File: src/rtl/cpu_pkg.sv
// Shared definitions for the CPU sequencer: opcodes, FSM states, instruction fields.
package cpu_pkg;

    localparam int unsigned IR_W    = 9;
    localparam int unsigned OPC_HI  = 8;
    localparam int unsigned OPC_LO  = 7;
    localparam int unsigned REG_HI  = 6;
    localparam int unsigned REG_LO  = 5;
    localparam int unsigned ADDR_HI = 4;
    localparam int unsigned ADDR_LO = 0;

    localparam logic [1:0] OP_LOAD  = 2'b00;
    localparam logic [1:0] OP_STORE = 2'b01;
    localparam logic [1:0] OP_ADD   = 2'b10;
    localparam logic [1:0] OP_MUL   = 2'b11;

    // Register index of A3, the low half of the A4|A3 ALU writeback pair
    localparam logic [1:0] REG_PAIR_LO = 2'd2;

    typedef enum logic [2:0] {
        S_IDLE,
        S_MEM,
        S_LD_WB,
        S_STORE,
        S_EXEC,
        S_ALU_WB
    } state_t;

endpackage

File: src/rtl/cpu_seq_decode.sv
// Combinational instruction decode: splits an instruction word into opcode, register and address.
module cpu_seq_decode
    import cpu_pkg::*;
(
    input  logic [8:0] ir,
    output logic [1:0] op,
    output logic [1:0] reg_sel,
    output logic [4:0] addr
);

    assign op      = ir[OPC_HI:OPC_LO];
    assign reg_sel = ir[REG_HI:REG_LO];
    assign addr    = ir[ADDR_HI:ADDR_LO];

endmodule

File: src/rtl/cpu_sequencer.sv
// Load/store/ALU instruction sequencer with registered control strobes.
// Optional retired-instruction counter enabled by defining CPU_SEQ_PERF_EN.
module cpu_sequencer
    import cpu_pkg::*;
#(
    parameter int unsigned MEM_LAT     = 1,
    parameter int unsigned ALU_TIMEOUT = 15
) (
    input  logic        clk,
    input  logic        rst_n,
    input  logic [8:0]  instr,
    input  logic        instr_valid,
    output logic        instr_ready,
    output logic [4:0]  mem_addr,
    output logic        mem_rd,
    output logic        mem_wr,
    output logic [1:0]  rf_rd_sel,
    output logic [1:0]  rf_wr_sel,
    output logic        rf_wr,
    output logic        rf_wr_src,
    output logic        wb_pair,
    output logic        alu_op,
    output logic        alu_start,
    input  logic        alu_done,
    output logic        err,
`ifdef CPU_SEQ_PERF_EN
    output logic [15:0] retired_cnt,
`endif
    output logic        busy
);

    localparam logic [7:0] MEM_LAST = 8'(MEM_LAT - 1);
    localparam logic [7:0] TMO      = 8'(ALU_TIMEOUT);

    state_t     state, state_nxt;
    logic [8:0] ir, ir_nxt;
    logic [7:0] cnt, cnt_nxt;

    logic [8:0] dec_src;
    logic [1:0] dec_op, dec_reg;
    logic [4:0] dec_addr;

    logic [4:0] mem_addr_nxt;
    logic       mem_rd_nxt, mem_wr_nxt, rf_wr_nxt, rf_wr_src_nxt, wb_pair_nxt;
    logic       alu_op_nxt, alu_start_nxt, err_nxt;
    logic [1:0] rf_rd_sel_nxt, rf_wr_sel_nxt;

    assign instr_ready = (state == S_IDLE);
    assign busy        = ~instr_ready;

    // Outputs are registered on state entry, so IDLE decodes the incoming word and later states the IR
    assign dec_src = (state == S_IDLE) ? instr : ir;

    cpu_seq_decode u_decode (
        .ir      (dec_src),
        .op      (dec_op),
        .reg_sel (dec_reg),
        .addr    (dec_addr)
    );

    always_comb begin
        state_nxt     = state;
        ir_nxt        = ir;
        cnt_nxt       = '0;
        mem_addr_nxt  = mem_addr;
        mem_rd_nxt    = 1'b0;
        mem_wr_nxt    = 1'b0;
        rf_rd_sel_nxt = rf_rd_sel;
        rf_wr_sel_nxt = rf_wr_sel;
        rf_wr_nxt     = 1'b0;
        rf_wr_src_nxt = rf_wr_src;
        wb_pair_nxt   = 1'b0;
        alu_op_nxt    = alu_op;
        alu_start_nxt = 1'b0;
        err_nxt       = 1'b0;
        case (state)
            S_IDLE: begin
                if (instr_valid) begin
                    ir_nxt = instr;
                    case (dec_op)
                        OP_LOAD: begin
                            state_nxt    = S_MEM;
                            mem_rd_nxt   = 1'b1;
                            mem_addr_nxt = dec_addr;
                        end
                        OP_STORE: begin
                            state_nxt     = S_STORE;
                            mem_wr_nxt    = 1'b1;
                            mem_addr_nxt  = dec_addr;
                            rf_rd_sel_nxt = dec_reg;
                        end
                        default: begin
                            state_nxt     = S_EXEC;
                            alu_start_nxt = 1'b1;
                            alu_op_nxt    = dec_op[0];
                        end
                    endcase
                end
            end
            S_MEM: begin
                if (cnt == MEM_LAST) begin
                    state_nxt     = S_LD_WB;
                    rf_wr_nxt     = 1'b1;
                    rf_wr_sel_nxt = dec_reg;
                    rf_wr_src_nxt = 1'b0;
                end else begin
                    cnt_nxt = cnt + 8'd1;
                end
            end
            // cnt is 0 in the start cycle, so alu_done is only honoured from the next cycle on
            S_EXEC: begin
                if (cnt != 8'd0 && alu_done) begin
                    state_nxt     = S_ALU_WB;
                    rf_wr_nxt     = 1'b1;
                    wb_pair_nxt   = 1'b1;
                    rf_wr_src_nxt = 1'b1;
                    rf_wr_sel_nxt = REG_PAIR_LO;
                end else if (cnt == TMO) begin
                    state_nxt = S_IDLE;
                    err_nxt   = 1'b1;
                end else begin
                    cnt_nxt = cnt + 8'd1;
                end
            end
            S_LD_WB, S_STORE, S_ALU_WB: state_nxt = S_IDLE;
            default:                    state_nxt = S_IDLE;
        endcase
    end

    always_ff @(posedge clk) begin
        if (!rst_n) begin
            state     <= S_IDLE;
            ir        <= '0;
            cnt       <= '0;
            mem_addr  <= '0;
            mem_rd    <= 1'b0;
            mem_wr    <= 1'b0;
            rf_rd_sel <= '0;
            rf_wr_sel <= '0;
            rf_wr     <= 1'b0;
            rf_wr_src <= 1'b0;
            wb_pair   <= 1'b0;
            alu_op    <= 1'b0;
            alu_start <= 1'b0;
            err       <= 1'b0;
        end else begin
            state     <= state_nxt;
            ir        <= ir_nxt;
            cnt       <= cnt_nxt;
            mem_addr  <= mem_addr_nxt;
            mem_rd    <= mem_rd_nxt;
            mem_wr    <= mem_wr_nxt;
            rf_rd_sel <= rf_rd_sel_nxt;
            rf_wr_sel <= rf_wr_sel_nxt;
            rf_wr     <= rf_wr_nxt;
            rf_wr_src <= rf_wr_src_nxt;
            wb_pair   <= wb_pair_nxt;
            alu_op    <= alu_op_nxt;
            alu_start <= alu_start_nxt;
            err       <= err_nxt;
        end
    end

`ifdef CPU_SEQ_PERF_EN
    always_ff @(posedge clk) begin
        if (!rst_n) begin
            retired_cnt <= '0;
        end else if ((state == S_LD_WB || state == S_STORE || state == S_ALU_WB)
                     && retired_cnt != '1) begin
            retired_cnt <= retired_cnt + 16'd1;
        end
    end
`endif

endmodule

File: config.mk
export PLATFORM = ihp-sg13g2
export DESIGN_NAME = cpu_sequencer
export DESIGN_NICKNAME = d
export VERILOG_FILES = /design/src/rtl/cpu_pkg.sv /design/src/rtl/cpu_seq_decode.sv /design/src/rtl/cpu_sequencer.sv
export SDC_FILE = /design/constraint.sdc
export NUM_CORES = 1
export LEC_CHECK = 0
export BUFFER_PORTS_ARGS = -buffer_cell sg13g2_buf_2
export CORE_MARGIN = 24
export CORE_UTILIZATION = 38
export CTS_CLUSTER_SIZE = 4
export DETAILED_ROUTE_END_ITERATION = 12
export MAX_ROUTING_LAYER = Metal4
export RECOVER_POWER = 100
export SLEW_MARGIN = 20
export SYNTH_ARGS = -nofsm -noshare
export SYNTH_HDL_FRONTEND = slang
export SYNTH_SLANG_ARGS = --single-unit
File: constraint.sdc
create_clock -name clk -period 1 [get_ports clk]
set_input_delay 0.2 -clock clk [delete_from_list [all_inputs] [get_ports clk]]
set_output_delay 0.2 -clock clk [all_outputs]
set_load 0.02 [all_outputs]
==> results of run 1 <==
[per-layer routing]
layer	track usage	wire (um)	part of all wire
Metal2	0.109	2880	0.55
Metal3	0.0688	2220	0.42
Metal4	0	181	0.034
Metal5	-	0	0
[critical path, cell delays in order (launching register included)]
cell,delay (ns)
dfrbpq_2,0.19
nor3_2,0.14
buf_2,0.12
nand4_1,0.22
mux2_1,0.19
and2_1,0.08
[layout by cell type, fill, tap and decap left out, types with 3 or more instances in the layout]
cell and instances:
a221oi_1 3, buf_4 10, dfrbpq_1 21, nor2_1 7
nand3_1 8, xnor2_1 5, buf_2 22, nand2b_1 3
o21ai_1 4, and2_1 14, a21oi_2 3, tiehi 30
inv_1 7, nor4_2 3, buf_1 46, dfrbpq_2 9
nand2_1 9, buf_8 3, mux2_1 10, a21oi_1 7
nand4_1 4
[cell type report]
cell class / instances / area (um2)
clock inverter: 2 / 10.9
fill: 383 / 2980
sequential: 30 / 1490
inverter: 6 / 34.5
clock buffer: 13 / 160
multi-input combinational: 95 / 1080
tie: 30 / 218
timing repair buffer: 68 / 590
[kinds of logic (layout without fill, tap and decap cells)]
group,after synthesis,in the layout
AOI/OAI and AO/OA,19,19
xor gates and xnor gates,6,6
buffers and inverters,14,89
DFF,30,30
muxes,10,10
other,1,30
and+or+nand+nor,60,60
[report_power, final]
group	internal, mW	total (mW)	switching (mW)
sequential	1.69	1.71	0.0173
combinational	0.171	0.369	0.199
clock	0.379	0.676	0.297
total	2.24	2.75	0.513
[state kept, by name, indices dropped and copies added (netlist names)]
name       flops
alu_start      1
mem_addr       5
cnt            8
err            1
mem_wr         1
rf_wr          1
mem_rd         1
rf_rd_sel      2
ir             2
state          3
alu_op         1
rf_wr_src      1
rf_wr_sel      2
wb_pair        1
[worst min-delay path by stage]
| stage | startpoint | end | slack (ns) | cells after the start |
|---|---|---|---|---|
| floorplan | instr[7] | mem_rd$_SDFF_PN0_ | 0.26 | 1 |
| global placement | ir[5]$_SDFFE_PN0P_ | ir[5]$_SDFFE_PN0P_ | 0.29 | 2 |
| detailed placement | ir[5]$_SDFFE_PN0P_ | ir[5]$_SDFFE_PN0P_ | 0.30 | 2 |
| CTS | instr[7] | mem_rd$_SDFF_PN0_ | 0.15 | 2 |
| global route | instr[7] | mem_rd$_SDFF_PN0_ | 0.14 | 2 |
| finish | instr[7] | mem_rd$_SDFF_PN0_ | 0.15 | 2 |
[per-stage QoR]
stage / setup slack [ns] / hold WS, ns / area (um2) / util
2_1_floorplan: 0.00412 / 0.260 / 2830 / -
3_3_place_gp: 0.0283 / 0.293 / 3230 / 0.492
3_5_place_dp: -0.0156 / 0.296 / 3230 / 0.492
4_1_cts: -0.00775 / 0.149 / 3490 / 0.533
5_1_grt: -0.0984 / 0.140 / 3580 / 0.546
6_report: -0.0550 / 0.151 / 3580 / 0.546
[timing repair]
| item | 4_1_cts | 5_1_grt |
|---|---|---|
| setup buffers | 8 | 6 |
| pin swaps | 4 | 11 |
| endpoints found under the hold margin | 0 | 0 |
| endpoints found under the setup margin | 8 | 21 |
| resized for setup | 8 | 17 |
==> results.cfg, run 1 <==
[yosys]
avgSynthCellArea_um2 = 18.7
synth_ff_type = dfrbpq_1
synth_compound_gate_area_share = 0.0763
synth_top_area_frac = 0.562
synth-seq-cells = 30
synthCells = 140
syn_area_mm2 = 0.00261
synth_common_cells = 30 x dfrbpq_1, 16 x and2_1, 11 x nand2_1, 10 x mux2_1, 9 x a21oi_1
synth_area_leaders = dfrbpq_1 56%, mux2_1 6.9%, and2_1 5.6%
synth-simple-area-share = 0.221
synth_xor_area_frac = 0.0333
yosysUniqueCellTypes = 28
ys_seq_area_frac = 0.562
synth_comb_area_leader = simple AND/OR/NAND/NOR gates
synth_top_area_cell = dfrbpq_1
synth.most_common_cell = dfrbpq_1
synth_warnings = 1
synthMuxAreaShare = 0.0694

[route]
vias = 1266
vias_per_cell = 5.19
dr.first_iter.drc_count = 60
antenna_left = 0
drt-pass1-iter-count = 4
routed_wl_um = 5290
post-route-drc-count = 0
wire_per_inst_um = 21.7

[worst_setup_path]
cp.arrival_ns = 1.16
crit_end = rf_rd_sel[0]$_SDFFE_PN0P_
r2r_cells = 5
rr_startpoint = state[1]$_SDFFE_PN0P_
worstSetupStartpoint = state[1]$_SDFFE_PN0P_
cp_max_fo = 3
cp.required_ns = 1.10
cp-end-kind = flop
worstSetupPathType = reg2reg
reg2reg_slack_ns = -0.05
start_kind = flop
worstReg2RegEnd = rf_rd_sel[0]$_SDFFE_PN0P_

[placed_design]
gp_congestion = 0.619
io_buffer_count = 31
dp_cells = 215
dpl.hpwl_um = 4020

[floorplanning]
die_area_mm2 = 0.0171
dieWidth_um = 131
tap_cells = 0
die_y_um = 131
num_rows = 21
fp.coreArea_mm2 = 0.00655
io_pins = 32
initial_core_util = 0.399

[grt]
antenna_found_initial = 0
gr-total-overflow = 0
grt_pass1_wl_um = 8340
grt_max_degree = 9
grt_pass1_vias = 1350
grt_usage = 0.0602

[cts]
clk_pin_slew_worst_paths_ns = 0.04
cts_root_buffer = buf_4
cts_tree = built
clockBufferDepth = 2
cts_made_buffers = 9
h-tree-depth = 3
cts.sinks = 30
hold_buffers = 0
worstSkewPairLatency_ns = 0.22

[timing]
final_max_slew_viol_count = 0
tightest_slew_ns = 0.250
finalHoldViolations = 0
fin_skew_ns = 0.00604
min_period_ns = 1.05
timing.final.crit_share = 1.05
max-slew-margin-rel = 0.900
drv_fanout = 0
fmax_mhz = 948
tns_ns = -0.115
fin_ws_ns = -0.0550
finalSetupViolations = 3
rsz0062_at_grt = true

[pwr]
power-per-cell-area_mw_per_mm2 = 770
ir_worst_vdd_v = 0.0118
finalPower_mw = 2.75
p_leak_nw = 202

[layout]
num_antenna_cells = 0
final_nets = 253
drive_above_1_share = 0.238
syn2layout_area_growth_pct = 36.8
fin_cells = 244

[run_status]
violations = negative setup slack
status = complete, but fails checks

[run]
drv_cap = 0

[min_path]
hp-class = in2reg
Power figures use the tool's default switching activity.
==> run 2: changes to the inputs <==
- CORE_MARGIN: 24 -> default
==> results.cfg, run 2 (same netlist as run 1, synthesis figures left out) <==
[layout]
final_nets = 255
largest_reg_flops = 8
syn2layout_area_growth_pct = 40.2
utilization = 0.560
layout_commonest_cell = buf_1
drive_above_1_share = 0.219
num_antenna_cells = 0
reg_top3 = cnt (8), mem_addr (5), state (3)
regMostFlops = cnt
most-common-layout-cells = 50 x buf_1, 30 x tiehi, 24 x dfrbpq_1

[grt]
grt_max_degree = 9
grt_pass1_wl_um = 8060
gr-total-overflow = 0
grt_usage = 0.0757
antenna_found_initial = 0
grt_pass1_vias = 1301

[floorplanning]
tap_cells = 0
die_y_um = 118
io_pins = 32
initial_core_util = 0.399
dieWidth_um = 118
die_area_mm2 = 0.0139
fp.coreArea_mm2 = 0.00655
num_rows = 21

[cts]
cts_tree = built
cts.sinks = 30
worstSkewPairLatency_ns = 0.22
cts_made_buffers = 9
h-tree-depth = 3
clockBufferDepth = 2
clk_pin_slew_worst_paths_ns = 0.04
cts_root_buffer = buf_4
hold_buffers = 0

[pwr]
switching_share = 0.186
p_clk_frac = 0.243
p_switching_uw = 527
p_leak_nw = 201
p_int_mw = 2.31
p_seq_frac = 0.601
power-per-cell-area_mw_per_mm2 = 775
finalPower_mw = 2.84
ir_worst_vdd_v = 0.00730
combinationalPowerShare = 0.157

[worst_setup_path]
start_kind = flop
cp-end-kind = flop
crit_path_cell_trace = nor4_2, buf_1, nand4_1, buf_1, a21oi_2
cp_max_fo = 4
critPathSlowestCell = nor4_2
cpPeakStageDelay_ns = 0.24
worstSetupPathType = reg2reg
cp.required_ns = 1.10
cp.arrival_ns = 1.17
cp_num_buf_inv = 2
cpLargestDelayFamily = simple AND/OR/NAND/NOR gates
cpMostUsedCell = buf_1

[route]
drt-pass1-iter-count = 4
vias_per_cell = 5.14
antenna_left = 0
wire_per_inst_um = 21.1
dr.first_iter.drc_count = 75
vias = 1270
post-route-drc-count = 0
routed_wl_um = 5220

[timing]
tightest_slew_ns = 0.240
finalHoldViolations = 0
tns_ns = -0.238
drv_fanout = 0
fin_ws_ns = -0.0715
min_period_ns = 1.07
final_max_slew_viol_count = 0
rsz0062_at_grt = true
fin_skew_ns = 0.00873
timing.final.crit_share = 1.07
max-slew-margin-rel = 0.904
finalSetupViolations = 8
fmax_mhz = 933

[run_status]
status = complete, but fails checks
violations = negative setup slack

[placed_design]
pre_cts_slack_ns = -0.0270
gp_congestion = 0.625
dpl.hpwl_um = 3750
io_buffer_count = 31

[min_path]
hp-class = in2reg

[run]
drv_cap = 0
-- run 2: per-stage QoR --
stage          hold slack [ns]  std cells  area (um2)
2_1_floorplan            0.260        169        2830
3_3_place_gp             0.294        217        3250
3_5_place_dp             0.295        217        3250
4_1_cts                  0.134        242        3580
5_1_grt                  0.131        247        3670
6_report                 0.150        247        3670
-- run 2: final timing paths --
path              slack, ns                 end          startpoint  cells after the start
setup / recovery      -0.07    rf_wr$_SDFF_PN0_   cnt[6]$_SDFF_PN0_                      5
hold / removal         0.15   mem_rd$_SDFF_PN0_            instr[7]                      2
setup reg to reg      -0.07    rf_wr$_SDFF_PN0_   cnt[6]$_SDFF_PN0_                      5
hold reg to reg        0.30  ir[5]$_SDFFE_PN0P_  ir[5]$_SDFFE_PN0P_                      2
-- run 2: routing by layer --
metal	track usage	up-vias	wire, um
Metal2	0.147	556	3050
Metal1	-	685	-
Metal3	0.0792	29	2040
Metal5	-	-	0
Metal4	0	0	133
-- run 2: worst register-to-register path: stages (launching register included) --
cell and delay [ns]:
dfrbpq_2 0.19, nor4_2 0.25, buf_1 0.14, nand4_1 0.17, buf_1 0.13, a21oi_2 0.07
-- run 2: power groups by stage --
stage | registers, mW | clock network (mW) | logic (mW)
2_1_floorplan | 1.74 | 0 | 0.177
3_3_place_gp | 1.72 | 0 | 0.300
3_5_place_dp | 1.72 | 0 | 0.305
4_1_cts | 1.71 | 0.704 | 0.396
5_1_grt | 1.71 | 0.764 | 0.481
6_report | 1.71 | 0.689 | 0.446
-- run 2: what timing repair did --
action / CTS / global route
pin swaps: 7 / 10
gates resized for setup: 11 / 13
setup buffers: 9 / 5
endpoints found under the hold margin: 0 / 0
endpoints found under the setup margin: 7 / 29
-- run 2: cell type report --
| cell class | count | area [um2] |
|---|---|---|
| Fill cell | 365 | 2890 |
| Clock buffer | 14 | 167 |
| Sequential cell | 30 | 1480 |
| Clock inverter | 2 | 10.9 |
| Tie cell | 30 | 218 |
| Timing Repair Buffer | 70 | 666 |
| Inverter | 6 | 45.4 |
| Multi-Input combinational cell | 95 | 1080 |
==> run 3: changes to the inputs <==
- ABC_CLOCK_PERIOD_IN_PS: default -> 1300
- CELL_PAD_IN_SITES_DETAIL_PLACEMENT: default -> 0
- CELL_PAD_IN_SITES_GLOBAL_PLACEMENT: default -> 1
- PLACE_DENSITY_LB_ADDON: default -> 0.1
- clock period: 1 -> 1.3 ns (I/O delays scaled with it)
==> results.cfg, run 3 (same netlist as run 1, synthesis figures left out) <==
[floorplanning]
io_pins = 32
tap_cells = 0
die_y_um = 118
dieWidth_um = 118
fp.coreArea_mm2 = 0.00655
initial_core_util = 0.399
num_rows = 21
die_area_mm2 = 0.0139

[cts]
cts.sinks = 30
clockBufferDepth = 2
cts_root_buffer = buf_4
hold_buffers = 0
h-tree-depth = 3
cts.repair.resized = 0
worstSkewPairLatency_ns = 0.22
clk_pin_slew_worst_paths_ns = 0.04
cts_made_buffers = 9
postCtsSetupBuffers = 0
cts_tree = built

[route]
wire_per_inst_um = 21.0
post-route-drc-count = 0
wl_metal3_um = 2080
routed_wl_um = 4440
wl_metal2_um = 2310
vias_per_cell = 5.12
drt-pass1-iter-count = 4
wl_metal4_um = 45
vias = 1080
antenna_left = 0
dr.first_iter.drc_count = 42

[worst_setup_path]
start_kind = flop
cp_max_fo = 7
cp.arrival_ns = 0.92
worstSetupPathType = reg2out
cp-end-kind = output pin
cp.required_ns = 1.04

[timing]
rsz0062_at_grt = false
timing.final.crit_share = 0.908
fin_skew_ns = 0.00285
min_period_ns = 1.18
fmax_mhz = 847
hold_ws_ns = 0.196
max-slew-margin-rel = 0.882
finalHoldViolations = 0
drv_fanout = 0
tns_ns = 0
tightest_slew_ns = 0.295
finalSetupViolations = 0
final_max_slew_viol_count = 0

[pwr]
p_seq_frac = 0.659
p_int_mw = 1.64
finalPower_mw = 1.99
power-per-cell-area_mw_per_mm2 = 622
ir_worst_vdd_v = 0.00803
p_clk_frac = 0.236
combinationalPowerShare = 0.105
p_switching_uw = 354
p_leak_nw = 217
switching_share = 0.177

[min_path]
hp-class = in2reg

[layout]
seq_area_mm2 = 0.00147
most-common-layout-cells = 30 x dfrbpq_1, 30 x tiehi, 25 x buf_1
regMostFlops = cnt
largest_reg_flops = 8
reg_top3 = cnt (8), mem_addr (5), state (3)
drive_above_1_share = 0.133
multi_input_area_mm2 = 0.00104
fillers = 407
syn2layout_area_growth_pct = 22.8
num_antenna_cells = 0
fin_cells = 211
final_nets = 224

[run]
drv_cap = 0

[placed_design]
gp_congestion = 0.604
io_buffer_count = 31
dpl.hpwl_um = 3580
dp_cells = 200

[grt]
grt_usage = 0.0669
antenna_found_initial = 0
grt_pass1_vias = 1158
grt_pass1_wl_um = 7180
grt_max_degree = 9
gr-total-overflow = 0

[run_status]
status = completed
==> run 3: per-layer routing <==
metal / global-route usage / share of wire / vias to the layer above
Metal5: - / 0 / -
Metal4: 0 / 0.010 / 0
Metal3: 0.0779 / 0.47 / 12
Metal2: 0.119 / 0.52 / 451
Metal1: - / - / 617
==> run 3: power groups by stage <==
stage	Clock, mW	Combinational, mW	Sequential (mW)
floorplan	0	0.137	1.34
global placement	0	0.216	1.33
detailed placement	0	0.217	1.33
CTS	0.488	0.218	1.32
global route	0.533	0.234	1.32
finish	0.471	0.209	1.31
==> run 3: stage by stage <==
step / setup slack (ns) / instance area [um2] / utilization
floorplan: 0.276 / 2830 / -
detailed placement: 0.174 / 3110 / 0.474
finish: 0.119 / 3210 / 0.490
global route: 0.0137 / 3210 / 0.490
CTS: 0.0985 / 3250 / 0.496
global placement: 0.189 / 3110 / 0.474
==> run 3: area by class of cell <==
class,count,share of cell area
Tie cell,30,0.0678
Multi-Input combinational cell,95,0.324
Clock inverter,2,0.00339
Clock buffer,9,0.0407
Sequential cell,30,0.458
Timing Repair Buffer,39,0.0961
Inverter,6,0.0102
==> run 3: final timing paths <==
check	startpoint	to	slack (ns)	depth (start not counted)
setup / recovery	state[0]$_SDFFE_PN0P_	instr_ready	0.12	3
hold / removal	instr[7]	mem_rd$_SDFF_PN0_	0.20	2
setup reg to reg	cnt[0]$_SDFF_PN0_	cnt[5]$_SDFF_PN0_	0.16	4
hold reg to reg	ir[6]$_SDFFE_PN0P_	ir[6]$_SDFFE_PN0P_	0.30	2
==> run 3: critical path, stage by stage, from the launching register on <==
cell and delay, ns:
dfrbpq_1 0.23, nor3_2 0.19, buf_2 0.17, buf_2 0.11
